### config.mk
export PLATFORM = asap7
export DESIGN_NAME = agc_peak_ctrl
export DESIGN_NICKNAME = d
export VERILOG_FILES = /design/src/rtl/agc_peak_ctrl.sv
export SDC_FILE = /design/constraint.sdc
export NUM_CORES = 1
export LEC_CHECK = 0
export BUFFER_PORTS_ARGS = -buffer_cell BUFx2_ASAP7_75t_R
export CAP_MARGIN = 10
export CORE_ASPECT_RATIO = 1.4
export CORE_MARGIN = 1
export CORE_UTILIZATION = 59
export CORNER = BC
export DETAILED_ROUTE_END_ITERATION = 6
export MAX_ROUTING_LAYER = M5
export PLACE_DENSITY = 0.81
export SYNTH_ARGS = -nofsm -noshare
export SYNTH_HDL_FRONTEND = slang
export SYNTH_SLANG_ARGS = --single-unit
### constraint.sdc
# times in ps, capacitances in fF
create_clock -name clk -period 339 [get_ports clk]
set_clock_uncertainty 5 [all_clocks]
set_input_delay 67.8 -clock clk [delete_from_list [all_inputs] [get_ports clk]]
set_output_delay 67.8 -clock clk [all_outputs]
set_load 1 [all_outputs]
### src/rtl/agc_peak_ctrl.sv
// agc_peak_ctrl: windowed peak detector driving a stepped gain index with hysteresis, confirmation and clip attack
module agc_peak_ctrl #(
    parameter int DATA_W     = 12,
    parameter int NUM_GAINS  = 4,
    parameter int GAIN_W     = 2,
    parameter int RESET_GAIN = 3,
    parameter int WIN_LEN    = 256,
    parameter int SETTLE_CYC = 16,
    parameter int CONFIRM    = 2,
    parameter int TH_HIGH    = 3686,
    parameter int TH_LOW     = 1792
) (
    input  logic              clk,
    input  logic              rst_n,
    input  logic              enable,
    input  logic              sample_valid,
    input  logic [DATA_W-1:0] sample_data,
    output logic [GAIN_W-1:0] gain_idx,
    output logic              gain_chg,
    output logic              stable,
    output logic [DATA_W-1:0] peak_out,
    output logic              peak_valid,
    output logic              range_err
);
    localparam int WC_W = $clog2(WIN_LEN);
    localparam int CF_W = $clog2(CONFIRM + 1);
    localparam int SC_W = $clog2(SETTLE_CYC + 1);
    localparam logic [WC_W-1:0]   WIN_LAST    = WC_W'(WIN_LEN - 1);
    localparam logic [CF_W-1:0]   CONF_N      = CF_W'(CONFIRM);
    localparam logic [SC_W-1:0]   SETTLE_LAST = SC_W'(SETTLE_CYC - 1);
    localparam logic [GAIN_W-1:0] GAIN_MAX    = GAIN_W'(NUM_GAINS - 1);
    localparam logic [GAIN_W-1:0] GAIN_RST    = GAIN_W'(RESET_GAIN);
    localparam logic [DATA_W-1:0] HI          = DATA_W'(TH_HIGH);
    localparam logic [DATA_W-1:0] LO          = DATA_W'(TH_LOW);
    typedef enum logic {MEASURE, SETTLE} state_t;
    state_t            state_q, state_d;
    logic [GAIN_W-1:0] gain_q, gain_d;
    logic              gain_chg_q, gain_chg_d, stable_q, stable_d;
    logic              peak_valid_q, peak_valid_d, range_err_q, range_err_d;
    logic [DATA_W-1:0] peak_q, peak_d, run_peak_q, run_peak_d, new_peak;
    logic [WC_W-1:0]   win_cnt_q, win_cnt_d;
    logic [CF_W-1:0]   over_q, over_d, under_q, under_d, over_n, under_n;
    logic [SC_W-1:0]   settle_q, settle_d;
    logic              acc, clip, win_end, dn_req, up_req, at_limit;
    always_comb begin
        acc          = enable && state_q == MEASURE && sample_valid;
        clip         = acc && &sample_data;
        win_end      = acc && win_cnt_q == WIN_LAST;
        new_peak     = sample_data > run_peak_q ? sample_data : run_peak_q;
        over_n       = new_peak >= HI ? (over_q == CONF_N ? over_q : over_q + CF_W'(1)) : '0;
        under_n      = new_peak < LO ? (under_q == CONF_N ? under_q : under_q + CF_W'(1)) : '0;
        dn_req       = clip || (win_end && over_n == CONF_N);
        up_req       = !clip && win_end && under_n == CONF_N;
        at_limit     = dn_req ? gain_q == '0 : gain_q == GAIN_MAX;
        state_d      = state_q;
        gain_d       = gain_q;
        gain_chg_d   = 1'b0;
        stable_d     = stable_q;
        peak_d       = peak_q;
        peak_valid_d = 1'b0;
        range_err_d  = 1'b0;
        run_peak_d   = run_peak_q;
        win_cnt_d    = win_cnt_q;
        over_d       = over_q;
        under_d      = under_q;
        settle_d     = settle_q;
        if (!enable) begin
            state_d    = MEASURE;
            stable_d   = 1'b0;
            run_peak_d = '0;
            win_cnt_d  = '0;
            over_d     = '0;
            under_d    = '0;
            settle_d   = '0;
        end else if (state_q == SETTLE) begin
            settle_d = settle_q == SETTLE_LAST ? '0 : settle_q + SC_W'(1);
            state_d  = settle_q == SETTLE_LAST ? MEASURE : SETTLE;
        end else if (acc) begin
            run_peak_d = win_end || clip ? '0 : new_peak;
            win_cnt_d  = win_end || clip ? '0 : win_cnt_q + WC_W'(1);
            if (win_end && !clip) begin
                peak_d       = new_peak;
                peak_valid_d = 1'b1;
                stable_d     = 1'b1;
                over_d       = over_n;
                under_d      = under_n;
            end
            if (dn_req || up_req) begin
                over_d  = '0;
                under_d = '0;
                if (at_limit) begin
                    range_err_d = 1'b1;
                end else begin
                    gain_d     = dn_req ? gain_q - GAIN_W'(1) : gain_q + GAIN_W'(1);
                    gain_chg_d = 1'b1;
                    stable_d   = 1'b0;
                    state_d    = SETTLE;
                end
            end
        end
    end
    always_ff @(posedge clk) begin
        if (!rst_n) begin
            state_q      <= MEASURE;
            gain_q       <= GAIN_RST;
            gain_chg_q   <= 1'b0;
            stable_q     <= 1'b0;
            peak_q       <= '0;
            peak_valid_q <= 1'b0;
            range_err_q  <= 1'b0;
            run_peak_q   <= '0;
            win_cnt_q    <= '0;
            over_q       <= '0;
            under_q      <= '0;
            settle_q     <= '0;
        end else begin
            state_q      <= state_d;
            gain_q       <= gain_d;
            gain_chg_q   <= gain_chg_d;
            stable_q     <= stable_d;
            peak_q       <= peak_d;
            peak_valid_q <= peak_valid_d;
            range_err_q  <= range_err_d;
            run_peak_q   <= run_peak_d;
            win_cnt_q    <= win_cnt_d;
            over_q       <= over_d;
            under_q      <= under_d;
            settle_q     <= settle_d;
        end
    end
    assign gain_idx   = gain_q;
    assign gain_chg   = gain_chg_q;
    assign stable     = stable_q;
    assign peak_out   = peak_q;
    assign peak_valid = peak_valid_q;
    assign range_err  = range_err_q;
endmodule

==> results of run 1 <==
==> per-layer routing <==
| metal | vias up | GRT usage | wire length (um) |
|---|---|---|---|
| M6 | 0 | - | 0 |
| M7 | - | - | 0 |
| M4 | 24 | 0.02262 | 52 |
| M2 | 1484 | 0.1709 | 260 |
| M3 | 122 | 0.1828 | 355 |
| M1 | 1173 | - | - |
| M5 | 0 | 0.02390 | 20 |
==> layout make-up <==
class                           count  area share
Multi-Input combinational cell    211      0.5177
Clock buffer                        5    0.007985
Inverter                           39     0.03737
Sequential cell                    48      0.3066
Timing Repair Buffer               47     0.07953
Tap cell                           70     0.04471
Clock inverter                      3    0.006068
==> worst reg2reg max path: cells and delay by family, from the launching register on <==
family / cells / stage delay [ps]
and+or+nand+nor: 5 / 133
DFF: 1 / 55
AOI/OAI and AO/OA: 4 / 101
==> synth_stat cells, drive strengths merged (9+ instances only) <==
| cell | count | area [um2] |
|---|---|---|
| OA211 | 17 | 1.983 |
| OR2 | 10 | 0.8748 |
| XOR2 | 11 | 1.779 |
| AO32 | 11 | 1.283 |
| OR3 | 12 | 1.050 |
| DFFHQN | 48 | 14.00 |
| BUF | 12 | 1.050 |
| AND4 | 9 | 0.9331 |
| INV | 39 | 1.706 |
| AND2 | 34 | 3.033 |
| NAND2 | 21 | 1.837 |
| AND3 | 17 | 1.502 |
==> flip-flops by register name, indices dropped and copies added (netlist names) <==
| signal | flops |
|---|---|
| over_q | 2 |
| settle_q | 5 |
| state_q | 1 |
| gain_idx | 2 |
| gain_chg | 1 |
| stable | 1 |
| peak_valid | 1 |
| range_err | 1 |
| under_q | 2 |
| win_cnt_q | 8 |
| peak_out | 12 |
| run_peak_q | 12 |
==> power groups by stage <==
stage / Combinational, uW / Sequential, uW / Clock, uW
after floorplan: 41.0 / 224 / 0
after global placement: 54.1 / 224 / 0
after detailed placement: 54.4 / 224 / 0
after CTS: 54.6 / 216 / 106
after global routing: 57.0 / 216 / 112
final: 54.9 / 216 / 104
==> per-stage QoR <==
step | setup TNS [ps] | cells | utilization | setup slack, ps | power, uW
2_1_floorplan | 0 | 310 | - | 16.51 | 265.0
3_3_place_gp | 0 | 415 | 0.6837 | 2.921 | 278.1
3_5_place_dp | -0.1857 | 415 | 0.6837 | -0.1857 | 278.5
4_1_cts | 0 | 423 | 0.6935 | 36.71 | 376.1
5_1_grt | 0 | 423 | 0.6935 | 28.48 | 384.8
6_report | 0 | 423 | 0.6935 | 36.22 | 374.8
==> cell families after synthesis <==
group                      after synthesis  share of synthesized area
DFF                                     48                     0.3466
and+or+nand+nor                        124                     0.2989
buffers and inverters                   51                    0.06823
adders and majority gates                3                   0.009747
AOI/OAI and AO/OA                       72                     0.2285
xor gates and xnor gates                12                    0.04801
==> how the worst max path moves through the flow <==
stage	cells past startpoint	startpoint	slack, ps	end
floorplan	11	sample_data[11]	17	state_q
global placement	10	sample_data[10]	3	range_err
detailed placement	10	sample_data[10]	-0.2	range_err
CTS	9	run_peak_q[9]	37	range_err
global route	9	run_peak_q[10]	28	range_err
finish	9	run_peak_q[9]	36	range_err
==> flow_summary.toml, run 1 <==
[floorplan]
start_util = 0.6135
io_pins = 34
fp.coreArea_um2 = 65.83
num_rows = 35
die_h_um = 11.79
dieWidth_um = 8.992
die_area_um2 = 106.0

[power]
p_leak_uw = 0.02899
power.share.sequential = 0.576
p_switching_uw = 108.0
p_int_uw = 266.8
ir_worst_vdd_mv = 3.016
power_density_nw_per_um2 = 8211
clock_power_share = 0.278
pwr-share-comb = 0.146
p_sw_frac = 0.2882

[place]
io_buffer_count = 33
gp_congestion = 0.5443
dpl_cell_area_um2 = 45.01
dp_hpwl_um = 554.9

[timing]
slew_headroom = 0.7681
setup_viol = 0
drv_slew = 0
fmax_ghz = 3.303
period_minus_slack_ps = 302.8
fin_crit_sh = 0.8932
timing.final.hold_violations = 0
holdWs_ps = 33.13
max_slew.worst_pin.slew_ps = 74.21
rsz0062_at_grt = "false"

[synthesis]
synth-async-reset-ratio = 0
synth_area_um2 = 40.39
syn_nets = 326
netlist_instances = 310
avgSynthCellArea_um2 = 0.1303
synth.ff_latch_count = 48
yosysSeqAreaShare = 0.3466
yosysUniqueCellTypes = 39
yosysWarnings = 1
ys.flop_type = "DFFHQNx1"

[cells_and_area]
areaGrowthSynthToFinish_pct = 13.03
final_cell_mix = "DFFHQNx1, INVx1, BUFx2"
design_area_um2 = 45.65
fillers = 360
final_common_cell = "DFFHQNx1"
multi_input_area_um2 = 23.63
antenna_cells = 0
drive_above_1_share = 0.4079
final_nets = 368
seqCellArea_um2 = 14.00

[setup_path]
r2r_cells = 9
path_buf_inv = 0
critPathMaxFanout = 12
worstSetupPathType = "reg2reg"
max_stage_delay_ps = 55
reg2reg_from = "run_peak_q[9]"
crit_arrival_ps = 334
worstSetupStartpointType = "register"
cp_cell_sequence = "OR2x2 > AND5x2 > AND5x2 > AO211x2 > AND2x4 > AO221x1 > AO32x1 > AND3x2 > OA21x2"
rrSetupSlack_ps = 36
critPathCaptureType = "register"
cpMostUsedCell = "AND5x2"
required_ps = 370
rr_endpoint = "range_err"
crit_slowest_cell = "DFFHQNx1"
cp_top_family = "simple AND/OR/NAND/NOR gates"

[grt]
grt.overflow.total = 0
grt_pass1_wl_um = 1153
grt_max_degree = 27
grtUsageTotal = 0.1083
grt_pass1_vias = 2735

[clocking]
cts.repair.resized = 0
root_buffer = "BUFx2"
cts_tree = "built"
cts_buffers = 5
clkTransAtPathRegs_ps = 35
cts_setup_buffers = 0
numClockSinks = 48
clk_latency_ps = 44
h-tree-depth = 2
clock_path_buffers = 2
hold_buffers = 0

[detailed_routing]
wirelength_um = 689
routed_via_density = 6.626
drt_iter0_drc = 79
drt_first_pass_iters = 4
drc = 0
vias = 2803
routedWlPerCell_um = 1.629
ant_nets = 0

[hold_path]
hold_path_depth = 1
hold_class = "reg2reg"
holdCritStartpoint = "win_cnt_q[7]"
hold_end = "win_cnt_q[7]"

[flow_run]
maxCapViolCount = 0

[outcome]
status = "finished, final reports clean"
(Power assumes the default switching activity.)
==> run 2, diff against run 1 <==
--- a/config.mk
+++ b/config.mk
@@ -5,11 +5,12 @@
 export SDC_FILE = /design/constraint.sdc
 export NUM_CORES = 1
 export LEC_CHECK = 0
+export ABC_AREA = 1
 export BUFFER_PORTS_ARGS = -buffer_cell BUFx2_ASAP7_75t_R
 export CAP_MARGIN = 10
 export CORE_ASPECT_RATIO = 1.4
 export CORE_MARGIN = 1
-export CORE_UTILIZATION = 59
+export CORE_UTILIZATION = 60
 export CORNER = BC
 export DETAILED_ROUTE_END_ITERATION = 6
 export MAX_ROUTING_LAYER = M5
==> flow_summary.toml, run 2 <==
[outcome]
status = "finished, final reports clean"

[synthesis]
synth-async-reset-ratio = 0
ys.flop_type = "DFFHQNx1"
yosysSeqAreaShare = 0.2891
synth_area_um2 = 48.42
netlist_instances = 413
synth_top_cell_by_area = "DFFHQNx1"
yosysMostFrequentCell = "INVx1"
synth.ff_latch_count = 48
synth_area_leaders = "DFFHQNx1, NAND2x1, INVx1"
syn_nets = 429
yosysWarnings = 1
avgSynthCellArea_um2 = 0.1172
synth_top_area_frac = 0.2891
synthTopCellsByCount = "INVx1, NAND2x1, DFFHQNx1"
yosysUniqueCellTypes = 39

[detailed_routing]
drt_first_pass_iters = 2
vias = 3356
wl_m2_um = 307
wirelength_um = 846
m4_length_um = 34
ant_nets = 0
routed_via_density = 5.919
drt_iter0_drc = 62
drc = 0
wl_m3_um = 489
routedWlPerCell_um = 1.492

[clocking]
hold_buffers = 0
cts_buffers = 5
h-tree-depth = 2
clk_latency_ps = 41
numClockSinks = 48
clkTransAtPathRegs_ps = 30
root_buffer = "BUFx2"
cts_tree = "built"
clock_path_buffers = 2

[grt]
grt.overflow.total = 0
grtUsageTotal = 0.1189
grt_pass1_wl_um = 1445
grt_pass1_vias = 3347
grt_max_degree = 28

[flow_run]
maxCapViolCount = 0

[timing]
fmax_ghz = 3.059
fin_crit_sh = 0.9642
period_minus_slack_ps = 326.9
timing.final.hold_violations = 0
setup_viol = 0
setup_slack_ps = 12.13
slew_headroom = 0.7787
max_slew.worst_pin.slew_ps = 70.82
drv_slew = 0
rsz0062_at_grt = "false"

[floorplan]
dieWidth_um = 9.592
start_util = 0.6082
io_pins = 34
fp.coreArea_um2 = 79.61
num_rows = 39
die_area_um2 = 121.1
die_h_um = 12.63

[setup_path]
cp_top_family = "simple AND/OR/NAND/NOR gates"
path_buf_inv = 3
crit_slowest_cell = "DFFHQNx2"
max_stage_delay_ps = 57
worstSetupStartpointType = "register"
worstSetupPathType = "reg2reg"
critPathMaxFanout = 10
rr_endpoint = "over_q[0]"
cp_cell_sequence = "XOR2x2 > NAND2x2 > NOR3x2 > BUFx3 > NAND3x1 > AOI21x1 > BUFx6f > NAND2x1 > AND2x2 > AND3x1 > OR2x2 > NOR2x1 > NOR2x1 > BUFx3 > NAND2x1 > OAI22x1"
required_ps = 363
r2r_cells = 16
reg2reg_from = "run_peak_q[10]"
crit_arrival_ps = 351
rrSetupSlack_ps = 12
critPathCaptureType = "register"

[cells_and_area]
final_common_cell = "INVx1"
drive_above_1_share = 0.3824
final_nets = 504
final_cell_mix = "INVx1, NAND2x1, BUFx3"
fillers = 462
areaGrowthSynthToFinish_pct = 17.28
antenna_cells = 0

[place]
dp_hpwl_um = 710
gp_congestion = 0.6296
dp_slack_ps = -14.07
io_buffer_count = 33

[power]
power_density_nw_per_um2 = 7460
p_leak_uw = 0.03833
p_total_uw = 423.6
ir_worst_vdd_mv = 1.978

[hold_path]
holdCritStartpoint = "settle_q[3]"
hold_end = "settle_q[3]"
hold_class = "reg2reg"
hold_path_depth = 1
run 2: cell types whose count changed after synthesis, sizes merged, moves of 12 or more:
cell   before  now
AND2       34   22
INV        39   79
NAND2      21   76
NOR2        7   34
OA21        5   24
OA211      17    4
OR3        12    0
run 2: metal layers:
| metal | part of all wire | up-vias | GRT usage |
|---|---|---|---|
| M7 | 0 | - | - |
| M6 | 0 | 0 | - |
| M5 | 0.018 | 0 | 0.01839 |
| M4 | 0.040 | 24 | 0.01494 |
| M3 | 0.58 | 100 | 0.2124 |
| M2 | 0.36 | 1797 | 0.1891 |
| M1 | - | 1435 | - |
run 2: how the worst max path moves through the flow:
stage / start / end / slack, ps / cells after the start
6_report: run_peak_q[10] / over_q[0] / 12 / 16
5_1_grt: run_peak_q[11] / over_q[0] / 4 / 16
4_1_cts: run_peak_q[10] / over_q[0] / 8 / 16
3_5_place_dp: sample_data[7] / stable / -14 / 21
3_3_place_gp: sample_data[7] / stable / -10 / 21
2_1_floorplan: sample_data[2] / stable / -4 / 18
run 2: cells by family after synthesis:
logic type,Yosys count,synth area share
buffers and inverters,98,0.1135
AOI/OAI and AO/OA,87,0.2030
and+or+nand+nor,164,0.3409
DFF,48,0.2891
xor gates and xnor gates,16,0.05360
run 2: layout make-up:
type,count,area [um2],area share
Sequential cell,48,14.01,0.2467
Tap cell,78,2.274,0.04005
Inverter,79,3.528,0.06213
Clock buffer,8,0.6269,0.01104
Timing Repair Buffer,87,7.421,0.1307
Multi-Input combinational cell,267,28.93,0.5094
run 2: stage by stage:
step	hold WS, ps	setup TNS [ps]	instances	util	cell area, um2
6_report	32.45	0	567	0.7134	56.79
5_1_grt	33.87	0	567	0.7134	56.79
4_1_cts	32.64	0	567	0.7132	56.77
3_5_place_dp	31.13	-61.76	559	0.7053	56.15
3_3_place_gp	30.86	-40.00	559	0.7053	56.15
2_1_floorplan	29.92	-5.448	413	-	48.42
run 2: report_power, final:
group	internal (uW)	switching, uW	leakage, uW
combinational	47.5	59.3	0.0301
clock	34.7	66.3	0.000391
sequential	214	1.88	0.00788
total	296	127	0.0383
run 2: what timing repair did:
item | CTS | global route
setup buffers | 0 | 0
gates resized for setup | 0 | 1
endpoints found under the setup margin | 0 | 1
==> run 3, diff against run 2 <==
--- a/config.mk
+++ b/config.mk
@@ -6,15 +6,16 @@
 export NUM_CORES = 1
 export LEC_CHECK = 0
 export ABC_AREA = 1
-export BUFFER_PORTS_ARGS = -buffer_cell BUFx2_ASAP7_75t_R
 export CAP_MARGIN = 10
 export CORE_ASPECT_RATIO = 1.4
 export CORE_MARGIN = 1
 export CORE_UTILIZATION = 60
 export CORNER = BC
 export DETAILED_ROUTE_END_ITERATION = 6
+export DONT_BUFFER_PORTS = 1
 export MAX_ROUTING_LAYER = M5
-export PLACE_DENSITY = 0.81
+export PLACE_DENSITY = 0.77
 export SYNTH_ARGS = -nofsm -noshare
 export SYNTH_HDL_FRONTEND = slang
 export SYNTH_SLANG_ARGS = --single-unit
+export TNS_END_PERCENT = 100
==> flow_summary.toml, run 3 (synthesis gave the netlist of run 2 again) <==
[timing]
drv_slew = 0
rsz0062_at_grt = "false"
setup_tns_ps = 0
period_minus_slack_ps = 325.7
fin_crit_sh = 0.9608
slew_headroom = 0.7691
timing.final.hold_violations = 0
fmax_ghz = 3.070
max_slew.worst_pin.slew_ps = 73.90
setup_viol = 0

[clocking]
h-tree-depth = 2
clkTransAtPathRegs_ps = 32
numClockSinks = 48
cts_tree = "built"
cts_setup_buffers = 0
clock_path_buffers = 2
hold_buffers = 0
cts_buffers = 5
clk_latency_ps = 42
root_buffer = "BUFx2"
cts.repair.resized = 0

[power]
power_density_nw_per_um2 = 8490
p_int_uw = 312.1
p_switching_uw = 119.6
ir_worst_vdd_mv = 3.222
clock_power_share = 0.316
pwr-share-comb = 0.184
p_leak_uw = 0.03296
power.share.sequential = 0.500
p_sw_frac = 0.2771

[cells_and_area]
antenna_cells = 0
final_common_cell = "INVx1"
final_cell_mix = "INVx1, NAND2x1, DFFHQNx1"
final_nets = 429
final_util = 0.6388
drive_above_1_share = 0.2705
areaGrowthSynthToFinish_pct = 5.029

[detailed_routing]
drt_iter0_drc = 30
drc = 0
ant_nets = 0
vias = 3052
drt_first_pass_iters = 3
wirelength_um = 803
routedWlPerCell_um = 1.632
routed_via_density = 6.203

[setup_path]
crit_arrival_ps = 353
required_ps = 367
cp_top_family = "simple AND/OR/NAND/NOR gates"
worstSetupPathType = "reg2reg"
worstSetupStartpointType = "register"
max_stage_delay_ps = 57
path_buf_inv = 3
cp_cell_sequence = "XNOR2x2 > NOR2x2 > NAND2x2 > INVx3 > NAND3x2 > OAI21x1 > BUFx6f > NAND2x1 > NAND2x1 > NAND2x1 > AOI21x1 > OAI21x1 > OAI21x1 > BUFx3 > AOI211x1 > NOR2x1 > NAND2x2"
critPathCaptureType = "register"
crit_slowest_cell = "DFFHQNx1"
critPathMaxFanout = 12

[floorplan]
die_area_um2 = 121.1
die_h_um = 12.63
start_util = 0.6082
io_pins = 34
num_rows = 39
fp.coreArea_um2 = 79.61
dieWidth_um = 9.592

[outcome]
status = "finished, final reports clean"

[grt]
grt.overflow.total = 0
grt_pass1_vias = 3039
grtUsageTotal = 0.1110
grt_pass1_wl_um = 1333
grt_max_degree = 28

[place]
dp_hpwl_um = 649.5
io_buffer_count = 0
gp_congestion = 0.5985

[flow_run]
maxCapViolCount = 0

[hold_path]
hold_class = "in2reg"
[run 3: cell types whose count changed in the layout (fill, tap and decap cells not counted)]
| cell | before | now |
|---|---|---|
| BUFx12 | 0 | 2 |
| BUFx6f | 5 | 2 |
| BUFx2 | 40 | 5 |
| BUFx3 | 49 | 10 |
[run 3: stage by stage]
stage          instances  power (uW)  setup slack (ps)  cell area [um2]  hold slack, ps
3_3_place_gp         484       303.6             6.115            49.89           31.14
4_1_cts              492       433.8             13.72            50.84           20.43
2_1_floorplan        413       301.7            -3.982            48.42           29.92
3_5_place_dp         484       304.0             3.080            49.89           31.43
5_1_grt              492       442.6             1.792            50.86           19.28
6_report             492       431.8             13.28            50.86           20.85
[run 3: path summary, 6_finish.rpt]
| check | startpoint | slack [ps] | cells after the start | to |
|---|---|---|---|---|
| max | run_peak_q[6] | 13 | 17 | gain_idx[0] |
| min | rst_n | 21 | 1 | peak_valid |
| max reg2reg | run_peak_q[6] | 13 | 17 | gain_idx[0] |
| min reg2reg | settle_q[4] | 33 | 1 | settle_q[4] |
[run 3: area by class of cell]
type / count / area (um2)
multi-input cells: 267 / 28.93
clock buffers: 8 / 0.9477
fillers: 450 / 28.75
well taps: 78 / 2.274
flip-flops and latches: 48 / 14.01
repair buffers: 12 / 1.166
inverters: 79 / 3.528
[run 3: power groups by stage]
stage / sequential, uW / clock, uW / combinational (uW)
final: 216 / 136 / 79.5
after global routing: 216 / 143 / 83.1
after CTS: 216 / 138 / 79.7
after detailed placement: 224 / 0 / 79.5
after global placement: 224 / 0 / 79.2
after floorplan: 224 / 0 / 77.7
[run 3: routing by layer]
| metal | track usage | part of all wire | wire length [um] | up-vias |
|---|---|---|---|---|
| M6 | - | 0 | 0 | 0 |
| M3 | 0.2002 | 0.56 | 449 | 96 |
| M5 | 0.02520 | 0.034 | 27 | 0 |
| M2 | 0.1615 | 0.35 | 285 | 1644 |
| M1 | - | - | - | 1286 |
| M7 | - | 0 | 0 | - |
| M4 | 0.01981 | 0.051 | 41 | 26 |
